### src/rtl/tawas_regfile.sv
// Per-thread register file (4 threads x 8 regs x 32b) with AU/LS writeback arbitration,
// a 1-entry LS pending buffer with read forwarding, and optional parity (TAWAS_RF_PARITY_EN).
module tawas_regfile #(
   parameter logic [31:0] RST_VAL = 32'h0
) (
   input  logic        clk,
   input  logic        rst,
   input  logic [1:0]  slice,
   input  logic [2:0]  ra_sel,
   output logic [31:0] ra,
   input  logic [2:0]  rb_sel,
   output logic [31:0] rb,
   input  logic        au_rc_vld,
   input  logic [2:0]  au_rc_sel,
   input  logic [31:0] au_rc,
   input  logic        ls_wr_vld,
   output logic        ls_wr_rdy,
   input  logic [1:0]  ls_wr_thread,
   input  logic [2:0]  ls_wr_sel,
   input  logic [31:0] ls_wr_data,
   input  logic [4:0]  dbg_sel,
   output logic [31:0] dbg_data,
   output logic        par_err,
   output logic [1:0]  par_err_thr
);

   logic [31:0] regs_q [32];
   logic [31:0] regs_d [32];
   logic        pend_vld_q, pend_vld_d;
   logic [4:0]  pend_addr_q, pend_addr_d;
   logic [31:0] pend_data_q, pend_data_d;
   logic [31:0] dbg_data_q, dbg_data_d;

   logic [1:0]  au_thr;
   logic [4:0]  ra_addr, rb_addr;
   logic        ls_acc, fwd_a, fwd_b;
   logic        wr_en, wr_from_pend;
   logic [4:0]  wr_addr;
   logic [31:0] wr_data;

   // AU writeback lands two slices after the issuing slice.
   assign au_thr    = slice + 2'd2;
   assign ra_addr   = {slice, ra_sel};
   assign rb_addr   = {slice, rb_sel};
   assign ls_wr_rdy = !pend_vld_q;
   assign ls_acc    = ls_wr_vld && !pend_vld_q;
   assign fwd_a     = pend_vld_q && (pend_addr_q == ra_addr);
   assign fwd_b     = pend_vld_q && (pend_addr_q == rb_addr);
   assign ra        = fwd_a ? pend_data_q : regs_q[ra_addr];
   assign rb        = fwd_b ? pend_data_q : regs_q[rb_addr];
   assign dbg_data  = dbg_data_q;

   always_comb begin
      wr_en        = 1'b0;
      wr_from_pend = 1'b0;
      wr_addr      = 5'd0;
      wr_data      = 32'd0;
      pend_vld_d   = pend_vld_q;
      pend_addr_d  = pend_addr_q;
      pend_data_d  = pend_data_q;
      if (au_rc_vld) begin
         wr_en   = 1'b1;
         wr_addr = {au_thr, au_rc_sel};
         wr_data = au_rc;
         if (ls_acc) begin
            pend_vld_d  = 1'b1;
            pend_addr_d = {ls_wr_thread, ls_wr_sel};
            pend_data_d = ls_wr_data;
         end
      end else if (pend_vld_q) begin
         wr_en        = 1'b1;
         wr_from_pend = 1'b1;
         wr_addr      = pend_addr_q;
         wr_data      = pend_data_q;
         pend_vld_d   = 1'b0;
      end else if (ls_acc) begin
         wr_en   = 1'b1;
         wr_addr = {ls_wr_thread, ls_wr_sel};
         wr_data = ls_wr_data;
      end
   end

   always_comb begin
      regs_d = regs_q;
      if (wr_en) regs_d[wr_addr] = wr_data;
      dbg_data_d = regs_q[dbg_sel];
   end

   always_ff @(posedge clk or posedge rst) begin
      if (rst) begin
         for (int i = 0; i < 32; i++) regs_q[i] <= RST_VAL;
         pend_vld_q  <= 1'b0;
         pend_addr_q <= 5'd0;
         pend_data_q <= 32'd0;
         dbg_data_q  <= 32'd0;
      end else begin
         regs_q      <= regs_d;
         pend_vld_q  <= pend_vld_d;
         pend_addr_q <= pend_addr_d;
         pend_data_q <= pend_data_d;
         dbg_data_q  <= dbg_data_d;
      end
   end

`ifdef TAWAS_RF_PARITY_EN
   logic        par_q [32];
   logic        par_d [32];
   logic        pend_par_q, pend_par_d;
   logic        exp_par_a, exp_par_b, err;
   logic        par_err_q, par_err_d;
   logic [1:0]  par_err_thr_q, par_err_thr_d;

   // Stored bit makes data^parity even; a forwarded read checks the pending copy.
   assign exp_par_a = fwd_a ? pend_par_q : par_q[ra_addr];
   assign exp_par_b = fwd_b ? pend_par_q : par_q[rb_addr];
   assign err       = ((^ra) != exp_par_a) || ((^rb) != exp_par_b);

   always_comb begin
      par_d      = par_q;
      pend_par_d = pend_par_q;
      if (wr_en) par_d[wr_addr] = wr_from_pend ? pend_par_q : ^wr_data;
      if (au_rc_vld && ls_acc) pend_par_d = ^ls_wr_data;
      par_err_d     = err;
      par_err_thr_d = err ? slice : par_err_thr_q;
   end

   always_ff @(posedge clk or posedge rst) begin
      if (rst) begin
         for (int i = 0; i < 32; i++) par_q[i] <= ^RST_VAL;
         pend_par_q    <= 1'b0;
         par_err_q     <= 1'b0;
         par_err_thr_q <= 2'd0;
      end else begin
         par_q         <= par_d;
         pend_par_q    <= pend_par_d;
         par_err_q     <= par_err_d;
         par_err_thr_q <= par_err_thr_d;
      end
   end

   assign par_err     = par_err_q;
   assign par_err_thr = par_err_thr_q;
`else
   assign par_err     = 1'b0;
   assign par_err_thr = 2'd0;
`endif

endmodule
### config.mk
export PLATFORM = asap7
export DESIGN_NAME = tawas_regfile
export DESIGN_NICKNAME = d
export VERILOG_FILES = /design/src/rtl/tawas_regfile.sv
export SDC_FILE = /design/constraint.sdc
export NUM_CORES = 2
export LEC_CHECK = 0
export ABC_AREA = 1
export ABC_CLOCK_PERIOD_IN_PS = 2800
export BUFFER_PORTS_ARGS = -buffer_cell BUFx2_ASAP7_75t_R
export CAP_MARGIN = 20
export CELL_PAD_IN_SITES_DETAIL_PLACEMENT = 1
export CELL_PAD_IN_SITES_GLOBAL_PLACEMENT = 2
export CORE_MARGIN = 1
export CORE_UTILIZATION = 44
export CORNER = BC
export DETAILED_ROUTE_END_ITERATION = 16
export GPL_ROUTABILITY_DRIVEN = 0
export PLACE_DENSITY_LB_ADDON = 0.1
export SLEW_MARGIN = 25
export SYNTH_ARGS = -nofsm -noshare
export SYNTH_HDL_FRONTEND = slang
export SYNTH_SLANG_ARGS = --single-unit
### constraint.sdc
# times in ps, capacitances in fF
create_clock -name clk -period 2800 [get_ports clk]
set_input_delay 280 -clock clk [delete_from_list [all_inputs] [get_ports clk]]
set_output_delay 280 -clock clk [all_outputs]
set_load 10 [all_outputs]
==> results.cfg <==
[run_status]
outcome = completed

[floorplan]
io_pins = 189
die_y_microns = 58.7
num_rows = 209
coreArea_sq_mm = 0.00320
die_x_microns = 58.7
die_area_sq_mm = 0.00345
start_util_pct = 44.3

[route]
drc = 0
viasPerCell = 9.51
drt_iter0_drc = 2246
wirelength_microns = 52800
detailroute.via_count = 115123
drt_first_pass_iters = 7
wl_per_cell_microns = 4.36
ant_nets = 0

[hold_path]
whs_path_depth = 1
hold-path-endpoint = regs_q[671]$_DFFE_PP0P_
hp-start = regs_q[671]$_DFFE_PP0P_
hold_class = flip-flop to flip-flop

[clocking]
clock_latency_ps = 99
clk_pin_slew_ps = 14
cts.sinks = 1094
clk_path_buf_depth = 4
cts_hold_buf = 0
postCtsResizedCells = 0
cts_tree = built
cts.htree.levels = 3
cts_buffers = 74
cts-root-buf = BUFx16f
cts_setup_buffers = 0

[critical_path]
cp_slowest_stage_delay_ps = 66
arrival_ps = 800
r2r_cells = 10
crit_type = input port to output port
cp_top_family = buffers and inverters
reg2reg_to = regs_q[988]$_DFFE_PP0P_
required_ps = 2520
r2r_start = pend_vld_q$_DFFE_PP0P_
crit_slowest_cell = BUFx3
r2r_setup_slack_ps = 2174
cpMostUsedCell = OAI21x1
critPathMaxFanout = 48
critical_path.startpoint_type = input port
worstPathCellList = BUFx8 -> BUFx3 -> BUFx6f -> BUFx16f -> BUFx3 -> NAND2x1 -> AOI21x1 -> AOI211x1 -> OAI21x1 -> OAI21x1 -> OAI21x1 -> BUFx2
critPathBufInv = 6
end_kind = output port

[finish]
layout-drive-gt1-share_pct = 11.2
fill_cells = 20618
syn_to_final_growth_pct = 5.41
nets = 11520
design_area_sq_mm = 0.00149
n_antenna_cell = 0

[timing]
clock.fmax_ghz = 0.926
rsz0062_at_grt = no
relSlewSlack_pct = 4.71
timing.final.crit_share_pct = 38.6
finalCriticalPeriod_ps = 1080
tightest_slew_ps = 305
fin_setup_tns_ps = 0
hold_viol_final = 0
report.final.slew_viol_count = 0
setup_viol = 0
clock_skew_ps = 12.2

[power]
cellPowerDensity_mw_per_mm2 = 2220
p_comb_share_pct = 40.5
vdd.ir_drop.worst_v = 0.000993
switching_share_pct = 43.1
leakagePower_nw = 729
clockPowerShare_pct = 19.5
p_seq_share_pct = 40.1
p_total_w = 0.00331
power_switching_w = 0.00143
intPower_w = 0.00188

[yosys]
synth-main-ff-cell = DFFASRHQNx1
synthCells = 10940
synth_seq_area_share_pct = 29.3
yosys-top-cells-area = DFFASRHQNx1, NAND2x1, OAI21x1
synth.avg_cell_area_sq_um = 0.129
synth_cell_types = 31
yosysWarningCount = 1
synth_largest_area_cell = DFFASRHQNx1
synthTopCellsByCount = NAND2x1, OAI21x1, AOI21x1, AO21x1, DFFASRHQNx1
synth_area_sq_mm = 0.00141
synth-async-reset-ratio_pct = 100
synth_top_area_share_pct = 29.3
yosysMostFrequentCell = NAND2x1
ys_ff_latch = 1094

[placed_design]
place_area_sq_mm = 0.00144
portBuffers = 185
dp_hpwl_microns = 31500

[global_route]
grt_max_degree = 110
grt_usage_pct = 17.9
grt_pass1_vias = 99510
grt.overflow.total = 0
grt_first_pass_wirelength_microns = 72600

[run]
max_cap_viol_count = 0
[power groups by stage]
stage | logic (W) | clock network, W | registers [W]
after floorplan | 0.00115 | 0 | 0.00134
after global placement | 0.00130 | 0 | 0.00133
after detailed placement | 0.00131 | 0 | 0.00134
after CTS | 0.00131 | 0.000647 | 0.00132
after global routing | 0.00139 | 0.000665 | 0.00134
final | 0.00134 | 0.000645 | 0.00133
[metrics by stage]
stage | hold slack [ps] | worst slack [ps] | cells | utilization (%)
2_1_floorplan | 39.2 | 401 | 12035 | -
3_3_place_gp | 40.9 | 1782 | 11909 | 44.7
3_5_place_dp | 41.1 | 1807 | 11940 | 45.0
4_1_cts | 41.4 | 1804 | 12065 | 46.2
5_1_grt | 43.2 | 1736 | 12109 | 46.6
6_report | 41.7 | 1720 | 12109 | 46.6
[flip-flops by register name, summed over array words and instances (netlist names)]
signal / flops
dbg_data: 32
pend_addr_q: 5
pend_vld_q: 1
pend_data_q: 32
regs_q: 1024
[cells in the final DEF, fill, tap and decap left out, types with 2 or more instances in the layout]
cell type / synthesis / routed
NAND2x1: 2011 / 2006
BUFx5: 22 / 3
NOR3x2: 3 / 5
AND3x1: 37 / 33
BUFx24: 0 / 68
OA21x2: 485 / 485
BUFx16f: 0 / 78
NOR3x1: 11 / 9
INVx1: 483 / 467
BUFx6f: 13 / 64
BUFx3: 142 / 172
NAND2x2: 10 / 15
NOR2x1: 543 / 542
AOI22x1: 3 / 3
AOI211x1: 84 / 84
AO21x1: 1163 / 1163
NAND3x1: 928 / 928
AOI221x1: 53 / 53
XNOR2x2: 2 / 2
NOR2x2: 1 / 2
BUFx2: 924 / 183
BUFx8: 0 / 15
BUFx12f: 0 / 4
AND3x4: 0 / 4
AOI21x1: 1311 / 1311
TIEHIx1: 1 / 1094
INVx3: 0 / 26
AND4x1: 2 / 2
AND2x6: 0 / 2
INVx2: 3 / 6
AND2x2: 131 / 129
DFFASRHQNx1: 1094 / 1094
TIELOx1: 1 / 3
INVx4: 0 / 5
BUFx12: 0 / 12
XOR2x2: 6 / 6
OAI21x1: 1399 / 1399
[worst register-to-register path, stage delays in order (launching register included)]
cell	delay, ps
DFFASRHQNx1	67
AND2x4	52
NAND2x1	29
AOI22x1	57
NOR3x2	54
BUFx3	51
BUFx6f	41
BUFx3	73
AND2x2	76
BUFx3	51
OAI21x1	53
[layer usage]
layer	global-route usage (%)	routed length, microns
M3	37.0	25800
M4	5.37	6750
M5	2.24	991
M7	0	2
M2	42.8	19200
M6	0	13
[logic make-up after synthesis]
kind of cell | after synthesis | share of synthesized area [%]
AOI/OAI and AO/OA | 4498 | 34.9
and+or+nand+nor | 3678 | 27.7
buffers and inverters | 1660 | 8.03
DFF | 1094 | 29.3
xor gates and xnor gates | 8 | 0.0907
other | 2 | 0.00618
[area by class of cell]
type | instances | area, sq um | area share (%)
clock buffers | 106 | 37.4 | 2.51
clock inverters | 19 | 1.49 | 0.0997
inverters | 486 | 21.7 | 1.46
repair buffers | 494 | 62.1 | 4.16
tie cells | 1097 | 48.0 | 3.22
flip-flops and latches | 1094 | 415 | 27.8
well taps | 629 | 18.3 | 1.23
multi-input cells | 8184 | 887 | 59.5
[worst max-delay path by stage]
stage               startpoint               endpoint  slack [ps]  cells after the start
detailed placement   rb_sel[0]                 rb[12]        1807                     13
floorplan                  rst  dbg_data[0]$_DFF_PP0_         401                      1
global route         rb_sel[0]                 rb[12]        1736                     12
global placement     rb_sel[0]                 rb[12]        1782                     11
CTS                  rb_sel[0]                 rb[12]        1804                     13
finish               rb_sel[0]                 rb[12]        1720                     12
Note: power is estimated with default switching activity, not from simulation.
